## config.mk

```make
export PLATFORM = asap7
export DESIGN_NAME = dram_stream_reader_flat
export DESIGN_NICKNAME = d
export VERILOG_FILES = /design/src/rtl/dram_stream_reader_pkg.sv /design/src/rtl/dram_stream_reader_if.sv /design/src/rtl/dram_stream_reader_stream_fifo.sv /design/src/rtl/dram_stream_reader.sv /design/src/flat_wrapper.sv
export SDC_FILE = /design/constraint.sdc
export NUM_CORES = 1
export LEC_CHECK = 0
export ABC_AREA = 1
export BUFFER_PORTS_ARGS = -buffer_cell BUFx4_ASAP7_75t_R
export CORE_UTILIZATION = 50
export CORNER = TC
export CTS_BUF_LIST = BUFx8_ASAP7_75t_R
export CTS_CLUSTER_DIAMETER = 50
export DETAILED_ROUTE_END_ITERATION = 8
export GPL_TIMING_DRIVEN = 0
export PLACE_DENSITY_LB_ADDON = 0.12
export SYNTH_ARGS = -nofsm -noshare
export SYNTH_HDL_FRONTEND = slang
export SYNTH_SLANG_ARGS = --single-unit
```

## constraint.sdc

```tcl
# times in ps, capacitances in fF
create_clock -name clock -period 564 [get_ports clock]
set_input_delay 84.6 -clock clock [delete_from_list [all_inputs] [get_ports clock]]
set_output_delay 84.6 -clock clock [all_outputs]
set_load 0.5 [all_outputs]
```

## src/rtl/dram_stream_reader_pkg.sv

```systemverilog
// Shared widths, address type and sequencer states for the DRAM stream reader.
package dram_stream_reader_pkg;

  localparam int unsigned DRAM_ADDR_W = 17;
  localparam int unsigned DRAM_DATA_W = 8;

  typedef logic [DRAM_ADDR_W-1:0] dram_addr_t;
  typedef logic [DRAM_DATA_W-1:0] dram_data_t;

  typedef enum logic [1:0] {
    IDLE  = 2'd0,
    ISSUE = 2'd1,
    DRAIN = 2'd2
  } state_e;

endpackage

```

## src/rtl/dram_stream_reader_if.sv

```systemverilog
// Request, DRAM-port and output-stream signals of the DRAM stream reader.
interface dram_stream_reader_if;
  import dram_stream_reader_pkg::*;

  logic       start;
  dram_addr_t base_addr;
  dram_addr_t count;
  dram_addr_t stride;
  dram_addr_t mem_address;
  logic       mem_wren;
  dram_data_t mem_data;
  dram_data_t mem_q;
  dram_data_t out_data;
  logic       out_valid;
  logic       out_ready;
  logic       busy;
  logic       done;

  modport master (
    input  start, base_addr, count, stride, mem_q, out_ready,
    output mem_address, mem_wren, mem_data, out_data, out_valid, busy, done
  );

  modport slave (
    output start, base_addr, count, stride, mem_q, out_ready,
    input  mem_address, mem_wren, mem_data, out_data, out_valid, busy, done
  );

endinterface

```

## src/rtl/dram_stream_reader_stream_fifo.sv

```systemverilog
// Synchronous FIFO whose head entry sits in registered outputs (rd_data/rd_valid).
// DEPTH must be a power of two and at least 2.
module stream_fifo #(
  parameter int unsigned DEPTH = 4,
  parameter int unsigned WIDTH = 8
) (
  input  logic                       clock,
  input  logic                       reset_n,
  input  logic                       push,
  input  logic [WIDTH-1:0]           push_data,
  input  logic                       pop,
  output logic [$clog2(DEPTH+1)-1:0] occupancy,
  output logic [WIDTH-1:0]           rd_data,
  output logic                       rd_valid
);
  localparam int unsigned PTR_W = $clog2(DEPTH);
  localparam int unsigned CNT_W = $clog2(DEPTH + 1);

  logic [WIDTH-1:0] mem [DEPTH];
  logic [PTR_W-1:0] wr_ptr;
  logic [PTR_W-1:0] rd_ptr;
  logic [PTR_W-1:0] rd_ptr_d;
  logic [CNT_W-1:0] occ_after_pop;
  logic [CNT_W-1:0] occ_d;
  logic [WIDTH-1:0] head_d;

  // Next head: a push into an (about to be) empty FIFO bypasses the array.
  always_comb begin
    occ_after_pop = occupancy - CNT_W'(pop);
    occ_d         = occ_after_pop + CNT_W'(push);
    rd_ptr_d      = rd_ptr + PTR_W'(pop);
    head_d        = (occ_after_pop == '0) ? push_data : mem[rd_ptr_d];
  end

  always_ff @(posedge clock or negedge reset_n) begin
    if (!reset_n) begin
      wr_ptr    <= '0;
      rd_ptr    <= '0;
      occupancy <= '0;
      rd_data   <= '0;
      rd_valid  <= 1'b0;
    end else begin
      if (push) wr_ptr <= wr_ptr + PTR_W'(1);
      rd_ptr    <= rd_ptr_d;
      occupancy <= occ_d;
      rd_valid  <= (occ_d != '0);
      if (occ_d != '0) rd_data <= head_d;
    end
  end

  always_ff @(posedge clock) begin
    if (push) mem[wr_ptr] <= push_data;
  end

endmodule

```

## src/rtl/dram_stream_reader.sv

```systemverilog
// DRAM read sequencer: issues credit-limited reads and streams returned bytes in order.
// Build option DRAM_STREAM_STRIDE_EN honours the stride port; otherwise addresses step by 1.
module dram_stream_reader
  import dram_stream_reader_pkg::*;
#(
  parameter int unsigned READ_LAT   = 2,
  parameter int unsigned FIFO_DEPTH = 4
) (
  input logic                  clock,
  input logic                  reset_n,
  dram_stream_reader_if.master bus
);
  localparam int unsigned CNT_W = $clog2(FIFO_DEPTH + 1);

  state_e            state_q;
  state_e            state_d;
  dram_addr_t        cur_addr;
  dram_addr_t        remaining;
  dram_addr_t        mem_address_q;
  dram_addr_t        addr_inc;
  logic [READ_LAT:0] tag_pipe;
  logic [CNT_W-1:0]  occupancy;
  dram_data_t        fifo_data;
  logic              fifo_valid;
  logic              pop;
  logic              issue;
  logic              load;
  logic              credit_ok;
  logic              final_pop;
  logic              zero_done_d;
  logic              zero_done_q;
  int unsigned       reserved;

  // Bit 0 of tag_pipe lines up with mem_address; the top bit lines up with valid mem_q.
  assign pop = fifo_valid & bus.out_ready;

  // FIFO slots already spoken for; a slot being popped this cycle may be reused.
  always_comb begin
    reserved = 32'(occupancy);
    for (int unsigned i = 0; i <= READ_LAT; i++) reserved = reserved + 32'(tag_pipe[i]);
    reserved  = reserved - 32'(pop);
    credit_ok = (reserved < FIFO_DEPTH);
  end

  always_comb begin
    state_d     = state_q;
    issue       = 1'b0;
    load        = 1'b0;
    final_pop   = 1'b0;
    zero_done_d = 1'b0;
    case (state_q)
      IDLE: begin
        if (bus.start) begin
          load = 1'b1;
          if (bus.count == '0) zero_done_d = 1'b1;
          else                 state_d     = ISSUE;
        end
      end
      ISSUE: begin
        if (credit_ok) begin
          issue = 1'b1;
          if (remaining == DRAM_ADDR_W'(1)) state_d = DRAIN;
        end
      end
      DRAIN: begin
        if (tag_pipe == '0 && occupancy == CNT_W'(1) && pop) begin
          final_pop = 1'b1;
          state_d   = IDLE;
        end
      end
      default: state_d = IDLE;
    endcase
  end

  always_ff @(posedge clock or negedge reset_n) begin
    if (!reset_n) begin
      state_q       <= IDLE;
      cur_addr      <= '0;
      remaining     <= '0;
      mem_address_q <= '0;
      tag_pipe      <= '0;
      zero_done_q   <= 1'b0;
    end else begin
      state_q     <= state_d;
      zero_done_q <= zero_done_d;
      tag_pipe    <= {tag_pipe[READ_LAT-1:0], issue};
      if (load) begin
        cur_addr  <= bus.base_addr;
        remaining <= bus.count;
      end else if (issue) begin
        mem_address_q <= cur_addr;
        cur_addr      <= cur_addr + addr_inc;
        remaining     <= remaining - DRAM_ADDR_W'(1);
      end
    end
  end

`ifdef DRAM_STREAM_STRIDE_EN
  dram_addr_t stride_q;

  always_ff @(posedge clock or negedge reset_n) begin
    if (!reset_n)  stride_q <= '0;
    else if (load) stride_q <= bus.stride;
  end

  assign addr_inc = stride_q;
`else
  logic unused_stride;

  assign unused_stride = ^bus.stride;
  assign addr_inc      = DRAM_ADDR_W'(1);
`endif

  stream_fifo #(
    .DEPTH (FIFO_DEPTH),
    .WIDTH (DRAM_DATA_W)
  ) u_fifo (
    .clock     (clock),
    .reset_n   (reset_n),
    .push      (tag_pipe[READ_LAT]),
    .push_data (bus.mem_q),
    .pop       (pop),
    .occupancy (occupancy),
    .rd_data   (fifo_data),
    .rd_valid  (fifo_valid)
  );

  assign bus.mem_address = mem_address_q;
  assign bus.mem_wren    = 1'b0;
  assign bus.mem_data    = '0;
  assign bus.out_data    = fifo_data;
  assign bus.out_valid   = fifo_valid;
  assign bus.busy        = (state_q != IDLE);
  assign bus.done        = zero_done_q | final_pop;

endmodule

```

## src/flat_wrapper.sv

```systemverilog
// flat-port wrapper written by rule: the top's interface ports become plain ports
module dram_stream_reader_flat import dram_stream_reader_pkg::*;
#(
  parameter int unsigned READ_LAT   = 2,
  parameter int unsigned FIFO_DEPTH = 4
)
  (clock, reset_n, bus_start, bus_base_addr, bus_count, bus_stride, bus_mem_q, bus_out_ready, bus_mem_address, bus_mem_wren, bus_mem_data, bus_out_data, bus_out_valid, bus_busy, bus_done);
  dram_stream_reader_if bus_i ();
  input logic clock;
  input logic reset_n;
  input wire logic [$bits(bus_i.start)-1:0] bus_start;
  input wire logic [$bits(bus_i.base_addr)-1:0] bus_base_addr;
  input wire logic [$bits(bus_i.count)-1:0] bus_count;
  input wire logic [$bits(bus_i.stride)-1:0] bus_stride;
  input wire logic [$bits(bus_i.mem_q)-1:0] bus_mem_q;
  input wire logic [$bits(bus_i.out_ready)-1:0] bus_out_ready;
  output wire logic [$bits(bus_i.mem_address)-1:0] bus_mem_address;
  output wire logic [$bits(bus_i.mem_wren)-1:0] bus_mem_wren;
  output wire logic [$bits(bus_i.mem_data)-1:0] bus_mem_data;
  output wire logic [$bits(bus_i.out_data)-1:0] bus_out_data;
  output wire logic [$bits(bus_i.out_valid)-1:0] bus_out_valid;
  output wire logic [$bits(bus_i.busy)-1:0] bus_busy;
  output wire logic [$bits(bus_i.done)-1:0] bus_done;
  assign bus_i.start = bus_start;
  assign bus_i.base_addr = bus_base_addr;
  assign bus_i.count = bus_count;
  assign bus_i.stride = bus_stride;
  assign bus_i.mem_q = bus_mem_q;
  assign bus_i.out_ready = bus_out_ready;
  assign bus_mem_address = bus_i.mem_address;
  assign bus_mem_wren = bus_i.mem_wren;
  assign bus_mem_data = bus_i.mem_data;
  assign bus_out_data = bus_i.out_data;
  assign bus_out_valid = bus_i.out_valid;
  assign bus_busy = bus_i.busy;
  assign bus_done = bus_i.done;
  dram_stream_reader #(.READ_LAT(READ_LAT), .FIFO_DEPTH(FIFO_DEPTH)) u_core (.clock(clock), .reset_n(reset_n), .bus(bus_i));
endmodule
```

==> summary.md, run 1 <==
| Metric | Value |
|---|---|
| Outcome | finished clean |
| M3 wire len | 915 um |
| Die width | 16.1 um |
| Worst skew pair latency | around 57 ps |
| Kind of critical path | flip-flop to primary output |
| Hold_buf cts | 0 |
| Top-count cell post-synth | NOR2x1 |
| Post-Synthesis Cells | 765 |
| Leakage power | 89.5 nW |
| Final WS setup | between 150 and 200 ps |
| P&R area growth vs syn | 16.3% |
| Initial Utilization | 50.4% |
| # Max-Cap Violations | 0 |
| CP required | 479 ps |
| Detailed-route DRC error count | 0 |
| Crit-path max cell delay | 80 ps |
| Die H | between 15 and 20 um |
| FILL cells | 1166 |
| Vias in the first global route | 6464 |
| Postcts setup bufs | 0 |
| RSZ-0062 raised after global routing | no |
| Nets | just under 1000 |
| Setup TNS | 0 ps |
| Ys flop type | DFFASRHQNx1 |
| Area after DPL | around 110 um2 |
| First-iteration detailed-routing DRC count | 80 |
| Worst hold path class | primary input to async pin |
| CTS Buf Count | 9 |
| Vias | around 6800 |
| Root buf cell | BUFx8 |
| Crit-path slowest cell | DFFASRHQNx1 |
| Final worst path period need | between 300 and 400 ps |
| Synth warn | 1 |
| CP Max Fanout | 4 |
| Flop and latch count out of synthesis | 105 |
| CTS clock-pin slew for the worst setup and hold paths | 22 ps |
| Maximum clock rate | 2.59 GHz |
| Synth area leaders | DFFASRHQNx1 (28%), NOR2x1 (10%), DFFHQNx1 (9.4%), OAI21x1 (6.4%), NAND2x1 (6.1%) |
| Fin. max-slew vios | 0 |
| CTS max path bufs | 2 |
| Post_cts resized | 0 |
| WP buf/inv | 2 |
| DR pass1 iterations | 4 |
| Place WS | approximately 180 ps |
| Post-synthesis async set-or-reset flop share | between 60% and 70% |
| Via-to-Cell Ratio | 6.53 |
| Clk sinks | 105 |
| Worst Setup Start Kind | flip-flop |
| Synth Cell Area | 99.7 um2 |
| Htree depth | 3 |
| Share of cells above drive strength 1 | 24.6% |
| Final hold slack | between 50 and 60 ps |
| CP arrival | roughly 300 ps |
| Core ar. | 198 um2 |
| Remaining antenna violation count | 0 |
| Max Clock Skew | 4.78 ps |
| I/O pins | 100 |
| Yosys top cell area share | between 20 and 30% |
| M2 wire length | 852 um |
| Wire length per cell | roughly 1.9 um |
| Final wirelength | 1.96 mm |
| Top delay family on crit path | simple AND/OR/NAND/NOR gates |
| Crit. End Element | primary output |
| Length of routed M4 wiring | 133 um |
| First-pass GRT wire length | 3.14 mm |
| Register area share after synthesis | 37.1% |
| Diode count | 0 |
| Crit share post-route | 68.4% |
| CTS tree | built |
| Largest net degree at the start of global routing | 74 |
| Final HPWL DP | 1.48 mm |
| Power Dens Cells | between 10000 and 15000 nW/um2 |
| GRT Util Overall | roughly a tenth |
| Mean Syn Cell Area | between 0.1 and 0.15 um2 |
| Most frequent cells after synthesis | NOR2x1 (115), INVx1 (96), DFFASRHQNx1 (73) |
| Design Area, Final | 116 um2 |
| Final GP Congestion | 0.550 |
| Yosys cell types | 33 |
| Die ar. | around 260 um2 |
| Slew HR | between 30% and 40% |
| Cells along the critical path | INVx3 -> NAND2x2 -> OR5x1 -> OR3x1 -> NAND2x1 -> BUFx4 |
| Final Hold Violating Endpoints | 0 |
| Worst-margin pin slew | 205 ps |
| Global route overflow | 0 |
| Finish-stage setup viols | 0 |
| Leading area contributor after synthesis | DFFASRHQNx1 |
| Site row count | 52 |
| Total power | about 1.3 mW |
| I/O Buffers | 73 |
| Max rail drop VDD | 3730 uV |
routing by layer:
layer / vias to the layer above / share of wire (%) / GRT usage (%)
M3: 289 / 47 / 18.1
M4: 66 / 6.8 / 2.10
M6: 0 / 0 / 0
M2: 3768 / 43 / 23.4
M5: 0 / 3.0 / 2.26
M1: 2658 / - / -
M7: - / 0 / 0
path summary, 6_finish.rpt:
kind	from	to	slack, ps	cells past startpoint
min in group clock	bus_mem_q[2]	u_core.u_fifo.mem[3][2]	58	2
min	reset_n	u_core.u_fifo.rd_valid	55	1
max	u_core.u_fifo.rd_valid	bus_done	178	6
max reg2reg	u_core.tag_pipe[0]	u_core.cur_addr[8]	186	9
min reg2reg	u_core.remaining[12]	u_core.remaining[12]	64	1
max in group asynchronous	reset_n	u_core.remaining[16]	452	1
stage by stage:
| stage | std cells | utilization, % |
|---|---|---|
| 4_1_cts | 1038 | 58.6 |
| 3_3_place_gp | 1022 | 57.5 |
| 2_1_floorplan | 845 | - |
| 3_5_place_dp | 1022 | 57.5 |
| 5_1_grt | 1038 | 58.6 |
| 6_report | 1038 | 58.6 |
cell type report:
class / instances / area (um2) / area share, %
multi-input cells: 512 / 54.5 / 47.0
flip-flops and latches: 105 / 37.0 / 31.9
repair buffers: 73 / 7.45 / 6.42
inverters: 100 / 4.45 / 3.83
plain buffers: 46 / 3.70 / 3.19
tie cells: 82 / 3.59 / 3.09
well taps: 104 / 3.03 / 2.62
clock buffers: 9 / 1.57 / 1.36
clock inverters: 7 / 0.700 / 0.603
state kept, by name, indices dropped and copies added (netlist names):
name / flops
u_core.remaining: 17
u_core.state_q: 2
u_core.bus.mem_address: 17
u_core.u_fifo.wr_ptr: 2
u_core.u_fifo.occupancy: 3
u_core.u_fifo.mem: 32
u_core.cur_addr: 17
u_core.u_fifo.rd_ptr: 2
u_core.u_fifo.rd_data: 8
u_core.u_fifo.rd_valid: 1
u_core.tag_pipe: 3
u_core.zero_done_q: 1
report_power, final:
group / switching, mW / internal, mW
clock network: 0.0786 / 0.0594
registers: 0.0581 / 0.325
logic: 0.490 / 0.319
total: 0.626 / 0.704
cell families (layout without fill, tap and decap cells):
kind of cell,count (synthesis),count (layout),share of synthesized area [%]
AOI/OAI and AO/OA,176,176,18.5
and+or+nand+nor,314,314,32.5
other,2,82,0.0877
DFF,105,105,37.1
xor gates and xnor gates,22,22,3.55
buffers and inverters,146,235,8.17
cells in the final DEF (no fill, tap or decap), types with 34 or more instances in the layout:
cell / instances
NOR2x1: 115
TIEHIx1: 73
NAND3x1: 35
NAND2x1: 70
BUFx2: 38
AOI21x1: 34
DFFASRHQNx1: 73
BUFx4: 73
OAI21x1: 55
INVx1: 98
AO21x1: 68
Power figures use the tool's default switching activity.
==> run 2, diff against run 1 <==
==> constraint.sdc (replaced) <==
# times in ps, capacitances in fF
create_clock -name clock -period 380 [get_ports clock]
set_input_delay 57 -clock clock [delete_from_list [all_inputs] [get_ports clock]]
set_output_delay 57 -clock clock [all_outputs]
set_load 0.5 [all_outputs]
==> summary.md, run 2 (synthesized netlist as in run 1, its figures left out) <==
| Metric | Value |
|---|---|
| Core ar. | 198 um2 (unchanged) |
| I/O pins | 100 (unchanged) |
| Outcome | finished clean (unchanged) |
| Setup TNS | 0 ps (unchanged) |
| Detailed-route DRC error count | 0 (unchanged) |
| Die H | 16.1 um (unchanged) |
| Reg-to-reg endpoint | u_core.remaining[7] (was u_core.cur_addr[8]) |
| # Max-Cap Violations | 0 (unchanged) |
| Htree depth | 3 (unchanged) |
| CTS tree | built (unchanged) |
| Postcts setup bufs | 0 (unchanged) |
| Reg-to-reg critical path startpoint | u_core.u_fifo.rd_valid (was u_core.tag_pipe[0]) |
| Via-to-Cell Ratio | 6.57 (was 6.53) |
| Worst Setup Start Kind | flip-flop (unchanged) |
| Die width | 16.1 um (unchanged) |
| Final WS setup | 21.3 ps (was 178 ps) |
| Worst-margin pin slew | 208 ps (was 205 ps) |
| Sw Ratio | 46.9% (was 47.1%) |
| Remaining antenna violation count | 0 (unchanged) |
| Nets | 996 (was 992) |
| GRT Util Overall | 9.37% (unchanged) |
| Crit-path slowest cell | DFFASRHQNx1 (unchanged) |
| Power Dens Cells | 17200 nW/um2 (was 11500 nW/um2) |
| FILL cells | 1168 (was 1166) |
| Leakage power | 90.0 nW (was 89.5 nW) |
| CTS clock-pin slew for the worst setup and hold paths | 23 ps (was 22 ps) |
| Final Hold Violating Endpoints | 0 (unchanged) |
| Vias | 6846 (was 6781) |
| Length of routed M4 wiring | 133 um (unchanged) |
| P&R area growth vs syn | 16.7% (was 16.3%) |
| Hold_buf cts | 0 (unchanged) |
| Site row count | 52 (unchanged) |
| Combinational share of power | 61.3% (was 60.8%) |
| Vias in the first global route | 6464 (unchanged) |
| Final GP Congestion | 0.550 (unchanged) |
| Kind of critical path | flip-flop to primary output (unchanged) |
| CP arrival | 302 ps (was 301 ps) |
| Final HPWL DP | 1.48 mm (unchanged) |
| Dpl cells | 1022 (unchanged) |
| Post_cts resized | 0 (unchanged) |
| Largest net degree at the start of global routing | 74 (unchanged) |
| Max Clock Skew | 5.06 ps (was 4.78 ps) |
| Commonest non-fill, non-tap cells in the layout | NOR2x1 (115), INVx1 (98), BUFx4 (73), DFFASRHQNx1 (73), TIEHIx1 (73) (unchanged) |
| Place WS | 5.26 ps (was 179 ps) |
| Global route overflow | 0 (unchanged) |
| Crit. End Element | primary output (unchanged) |
| Worst skew pair latency | 57 ps (about the same) |
| Root buf cell | BUFx8 (unchanged) |
| Crit-path max cell delay | 80 ps (about the same) |
| Top reg by flops | u_core.u_fifo.mem (unchanged) |
| Net Sw Power | 937 uW (was 626 uW) |
| Flop pwr share | 28.5% (was 28.8%) |
| Reg2Reg Depth | 9 (unchanged) |
| Clk sinks | 105 (unchanged) |
| Clock share of power | 10.3% (was 10.4%) |
| CTS max path bufs | 2 (unchanged) |
| Share of cells above drive strength 1 | 24.9% (was 24.6%) |
| M3 wire len | 920 um (was 915 um) |
| DR pass1 iterations | 4 (unchanged) |
| I/O Buffers | 73 (unchanged) |
| CP Max Fanout | 4 (unchanged) |
| First-pass GRT wire length | 3.14 mm (unchanged) |
| Final wirelength | 1.97 mm (was 1.96 mm) |
| Slew HR | 35.1% (was 36.1%) |
| Number of flip-flops in the largest register | 32 (unchanged) |
| Non-Filler Instances | 1042 (was 1038) |
| CTS Buf Count | 9 (unchanged) |
| Final hold slack | 26.5 ps (was 55.2 ps) |
| Cell-internal power | 1.06 mW (was 704 uW) |
| Max rail drop VDD | 5570 uV (was 3730 uV) |
| Wire length per cell | 1.89 um (about the same) |
| Fin. max-slew vios | 0 (unchanged) |
| RSZ-0062 raised after global routing | no (unchanged) |
| R2r setup slk | 24 ps (was 186 ps) |
| Crit share post-route | 94.4% |
| Maximum clock rate | about 2.8 GHz |
| Die ar. | 260 um2 (unchanged) |
| Initial Utilization | 50.4% (unchanged) |
| M2 wire length | 855 um (was 852 um) |
| Diode count | 0 (unchanged) |
| CP required | 323 ps (was 479 ps) |
| First-iteration detailed-routing DRC count | 79 (was 80) |
| Cells along the critical path | INVx3 -> NAND2x2 -> OR5x1 -> OR3x1 -> NAND2x1 -> BUFx4 (unchanged) |
| Worst hold path class | primary input to async pin (unchanged) |
| Finish-stage setup viols | 0 (unchanged) |
| Final worst path period need | ~360 ps |
| Commonest non-fill, non-tap cell in the layout | NOR2x1 (unchanged) |
-- run 2: changes by cell type in the layout (fill, tap and decap cells not counted), sizes merged --
cell | previous run | this run
BUF | 128 | 132
-- run 2: worst max path at each step --
stage	start	end	depth (start not counted)
6_report	u_core.u_fifo.rd_valid	bus_done	6
5_1_grt	u_core.u_fifo.rd_valid	u_core.remaining[7]	9
4_1_cts	u_core.tag_pipe[0]	u_core.cur_addr[8]	9
3_5_place_dp	u_core.tag_pipe[0]	u_core.cur_addr[7]	9
3_3_place_gp	u_core.tag_pipe[0]	u_core.cur_addr[5]	9
2_1_floorplan	u_core.tag_pipe[0]	u_core.cur_addr[6]	9
-- run 2: final cells by class --
cell class | instances | area [um2] | share of cell area (%)
buffer | 46 | 3.70 | 3.18
clock buffer | 9 | 1.57 | 1.35
clock inverter | 7 | 0.700 | 0.601
inverter | 100 | 4.45 | 3.82
multi-input combinational | 512 | 54.5 | 46.8
sequential | 105 | 37.0 | 31.8
tap | 104 | 3.03 | 2.61
tie | 82 | 3.59 | 3.08
timing repair buffer | 77 | 7.86 | 6.75
-- run 2: layer usage --
metal | vias to the layer above | track usage (%) | part of all wire [%]
M7 | - | 0 | 0
M6 | 0 | 0 | 0
M5 | 0 | 2.26 | 2.9
M4 | 64 | 2.10 | 6.8
M3 | 298 | 18.1 | 47
M2 | 3818 | 23.4 | 43
M1 | 2666 | - | -
-- run 2: critical path: cells and delay by family (launching register included) --
family	cells	cell delay, ps
and+or+nand+nor	4	114
DFF	1	80
buffers and inverters	2	48
-- run 2: power by group through the flow --
| stage | sequential, mW | clock (mW) | combinational [mW] |
|---|---|---|---|
| after floorplan | 0.570 | 0 | 1.03 |
| after global placement | 0.578 | 0 | 1.20 |
| after detailed placement | 0.579 | 0 | 1.20 |
| after CTS | 0.570 | 0.208 | 1.21 |
| after global routing | 0.577 | 0.218 | 1.28 |
| final | 0.569 | 0.206 | 1.22 |
-- run 2: metrics by stage --
step / total power, mW / util (%) / area (um2)
3_5_place_dp: 1.78 / 57.5 / 114
3_3_place_gp: 1.78 / 57.5 / 114
2_1_floorplan: 1.60 / - / 103
5_1_grt: 2.08 / 58.8 / 116
6_report: 2.00 / 58.8 / 116
4_1_cts: 1.98 / 58.6 / 116
==> run 3, diff against run 2 <==
--- a/config.mk
+++ b/config.mk
@@ -5,7 +5,7 @@
 export SDC_FILE = /design/constraint.sdc
 export NUM_CORES = 1
 export LEC_CHECK = 0
-export ABC_AREA = 1
+export ABC_AREA = 0
 export BUFFER_PORTS_ARGS = -buffer_cell BUFx4_ASAP7_75t_R
 export CORE_UTILIZATION = 50
 export CORNER = TC
==> summary.md, run 3 <==
| Metric | Value |
|---|---|
| Outcome | finished clean (unchanged) |
| CTS Buf Count | 9 (unchanged) |
| CTS max path bufs | 2 (unchanged) |
| Yosys cell types | 35 (was 33) |
| Crit-path slowest cell | DFFASRHQNx1 (unchanged) |
| Htree depth | 3 (unchanged) |
| Crit-path most repeated cell | OR4x1 |
| Number of flip-flops in the largest register | 32 (unchanged) |
| Final Hold Violating Endpoints | 0 (unchanged) |
| Leading area contributor after synthesis | DFFASRHQNx1 (unchanged) |
| Slew HR | 41.7% (was 35.1%) |
| Commonest non-fill, non-tap cells in the layout | BUFx4 (73), DFFASRHQNx1 (73), TIEHIx1 (73), AO21x1 (70), INVx1 (67) (was NOR2x1 (115), INVx1 (98), BUFx4 (73), DFFASRHQNx1 (73), TIEHIx1 (73)) |
| Detailed-route DRC error count | 0 (unchanged) |
| Clk sinks | 105 (unchanged) |
| Wire length per cell | 1.92 um (was 1.89 um) |
| Crit-path max cell delay | 65 ps (was 80 ps) |
| Initial Utilization | 50.7% (was 50.4%) |
| Post-synthesis async set-or-reset flop share | 69.5% (unchanged) |
| Final GP Congestion | 0.551 (was 0.550) |
| Leakage power | 76.3 nW (was 90.0 nW) |
| Mean Syn Cell Area | 0.136 um2 (was 0.130 um2) |
| Max Clock Skew | 4.13 ps (was 5.06 ps) |
| Die ar. | 220 um2 (was 260 um2) |
| CTS clock-pin slew for the worst setup and hold paths | 22 ps (was 23 ps) |
| I/O pins | 100 (unchanged) |
| Busiest grt layer | M2 (unchanged) |
| Site row count | 47 (was 52) |
| Root buf cell | BUFx8 (unchanged) |
| Synth Cell Area | 82.4 um2 (was 99.7 um2) |
| P&R area growth vs syn | 20.4% (was 16.7%) |
| Crit share post-route | 98.2% (was 94.4%) |
| Total power | 1.82 mW (was 2.00 mW) |
| Place WS | -22.0 ps (was 5.26 ps) |
| Worst hold path class | primary input to async pin (unchanged) |
| Final worst path period need | 373 ps (was 359 ps) |
| GR Layer Usage M4 | 2.31% (was 2.10%) |
| Final wirelength | 1.68 mm (was 1.97 mm) |
| CP arrival | 425 ps (was 302 ps) |
| Setup TNS | 0 ps (unchanged) |
| Via-to-Cell Ratio | 6.72 (was 6.57) |
| Register area share after synthesis | 44.9% (was 37.1%) |
| I/O Buffers | 73 (unchanged) |
| Final WS setup | 6.73 ps (was 21.3 ps) |
| Fin. max-slew vios | 0 (unchanged) |
| Synth area leaders | DFFASRHQNx1 (34%), DFFHQNx1 (11%), AO21x1 (7.4%), NAND2x1 (5.5%), OA211x2 (4.8%) (was DFFASRHQNx1 (28%), NOR2x1 (10%), DFFHQNx1 (9.4%), OAI21x1 (6.4%), NAND2x1 (6.1%)) |
| GRT Util Overall | 9.37% (about the same) |
| Top-count cell post-synth | DFFASRHQNx1 (was NOR2x1) |
| Final hold slack | 27.9 ps (was 26.5 ps) |
| M3 Resource Use GR | 20.2% (was 18.1%) |
| Cells along the critical path | OR4x1 -> OR4x2 -> OR3x2 -> OR4x1 -> OR3x1 -> OR4x1 -> OA211x2 (was INVx3 -> NAND2x2 -> OR5x1 -> OR3x1 -> NAND2x1 -> BUFx4) |
| Flop and latch count out of synthesis | 105 (unchanged) |
| First-pass GRT wire length | 2.73 mm (was 3.14 mm) |
| Kind of critical path | flip-flop to flip-flop (was flip-flop to primary output) |
| Yosys top cell area share | 33.6% (was 27.8%) |
| Synth warn | 1 (unchanged) |
| DR pass1 iterations | 4 (unchanged) |
| Die width | 14.8 um (was 16.1 um) |
| RSZ-0062 raised after global routing | no (unchanged) |
| Worst Setup Start Kind | flip-flop (unchanged) |
| Max rail drop VDD | 5680 uV (was 5570 uV) |
| CTS tree | built (unchanged) |
| Maximum clock rate | 2.68 GHz (was 2.79 GHz) |
| # Max-Cap Violations | 0 (unchanged) |
| CP required | 432 ps (was 323 ps) |
| Ys flop type | DFFASRHQNx1 (unchanged) |
| Nets | 839 (was 996) |
| Worst skew pair latency | 56 ps (was 57 ps) |
| First-iteration detailed-routing DRC count | 132 (was 79) |
| Largest net degree at the start of global routing | 74 (unchanged) |
| Remaining antenna violation count | 0 (unchanged) |
| Worst-margin pin slew | 187 ps (was 208 ps) |
| Power Dens Cells | 18300 nW/um2 (was 17200 nW/um2) |
| Final HPWL DP | 1.26 mm (was 1.48 mm) |
| Vias in the first global route | 5595 (was 6464) |
| Share of cells above drive strength 1 | 35.0% (was 24.9%) |
| M2 Track Usage GR | 20.5% (was 23.4%) |
| CP Max Fanout | 3 (was 4) |
| Most frequent cells after synthesis | DFFASRHQNx1 (73), AO21x1 (70), INVx1 (66) (was NOR2x1 (115), INVx1 (96), DFFASRHQNx1 (73)) |
| Post-Synthesis Cells | 604 (was 765) |
| Finish-stage setup viols | 0 (unchanged) |
| Core ar. | 162 um2 (was 198 um2) |
| FILL cells | 864 (was 1168) |
| Die H | 14.8 um (was 16.1 um) |
| Diode count | 0 (unchanged) |
| Vias | 5878 (was 6846) |
| Top reg by flops | u_core.u_fifo.mem (unchanged) |
| Global route overflow | 0 (unchanged) |
| Crit. End Element | flip-flop (was primary output) |
## run 3: kinds of logic (layout without fill, tap and decap cells)
| kind of cell | after synthesis | in the layout | share of synthesized area [%] |
|---|---|---|---|
| compound gates | 169 | 169 | 21.4 |
| simple gates | 192 | 192 | 20.9 |
| flops | 105 | 105 | 44.9 |
| other cells | 2 | 82 | 0.106 |
| buf+inv | 110 | 207 | 7.59 |
| xor+xnor | 26 | 26 | 5.06 |
## run 3: metrics by stage
step | cells | area (um2) | util (%)
finish | 875 | 99.2 | 61.1
CTS | 875 | 98.9 | 60.9
global route | 875 | 99.2 | 61.1
detailed placement | 851 | 96.1 | 59.2
floorplan | 684 | 85.9 | -
global placement | 851 | 96.1 | 59.2
## run 3: what timing repair did
item / CTS / global route
endpoints found under the setup margin: 22 / 20
hold buffers: 0 / 0
pin swaps: 2 / 0
setup buffers: 8 / 0
gates cloned: 0 / 0
resized for setup: 3 / 7
## run 3: critical path, delay by kind of cell (launching register included)
kind | cells | cell delay (ps)
flops | 1 | 65
simple gates | 6 | 266
compound gates | 1 | 37
## run 3: area by class of cell
cell class | count | area, um2 | share of cell area (%)
buffer | 42 | 3.56 | 3.59
clock buffer | 9 | 1.57 | 1.59
clock inverter | 7 | 0.467 | 0.470
inverter | 68 | 3.05 | 3.07
multi-input combinational | 387 | 39.1 | 39.4
sequential | 105 | 37.0 | 37.3
tap | 94 | 2.74 | 2.76
tie | 82 | 3.59 | 3.62
timing repair buffer | 81 | 8.15 | 8.22
## run 3: report_power, final
group          total, mW  switching, mW  internal, mW
Combinational      0.992          0.451         0.541
Sequential         0.624         0.0960         0.528
Clock              0.200          0.112        0.0874
Total               1.82          0.659          1.16
## run 3: final timing paths
kind | from | to | slack [ps] | depth (start not counted)
worst max-delay path | u_core.cur_addr[3] | u_core.cur_addr[16] | 7 | 7
worst min-delay path | reset_n | u_core.remaining[11] | 28 | 1
worst max register to register | u_core.cur_addr[3] | u_core.cur_addr[16] | 7 | 7
worst min register to register | u_core.tag_pipe[1] | u_core.tag_pipe[2] | 62 | 1
max in group asynchronous | reset_n | u_core.u_fifo.rd_valid | 301 | 1
min in group clock | bus_base_addr[8] | u_core.cur_addr[8] | 29 | 2
## run 3: routing by layer
layer / share of wire [%] / wire [um]
M6: 0 / 0
M4: 8.0 / 135
M3: 53 / 895
M2: 35 / 596
M7: 0 / 0
M5: 3.0 / 51
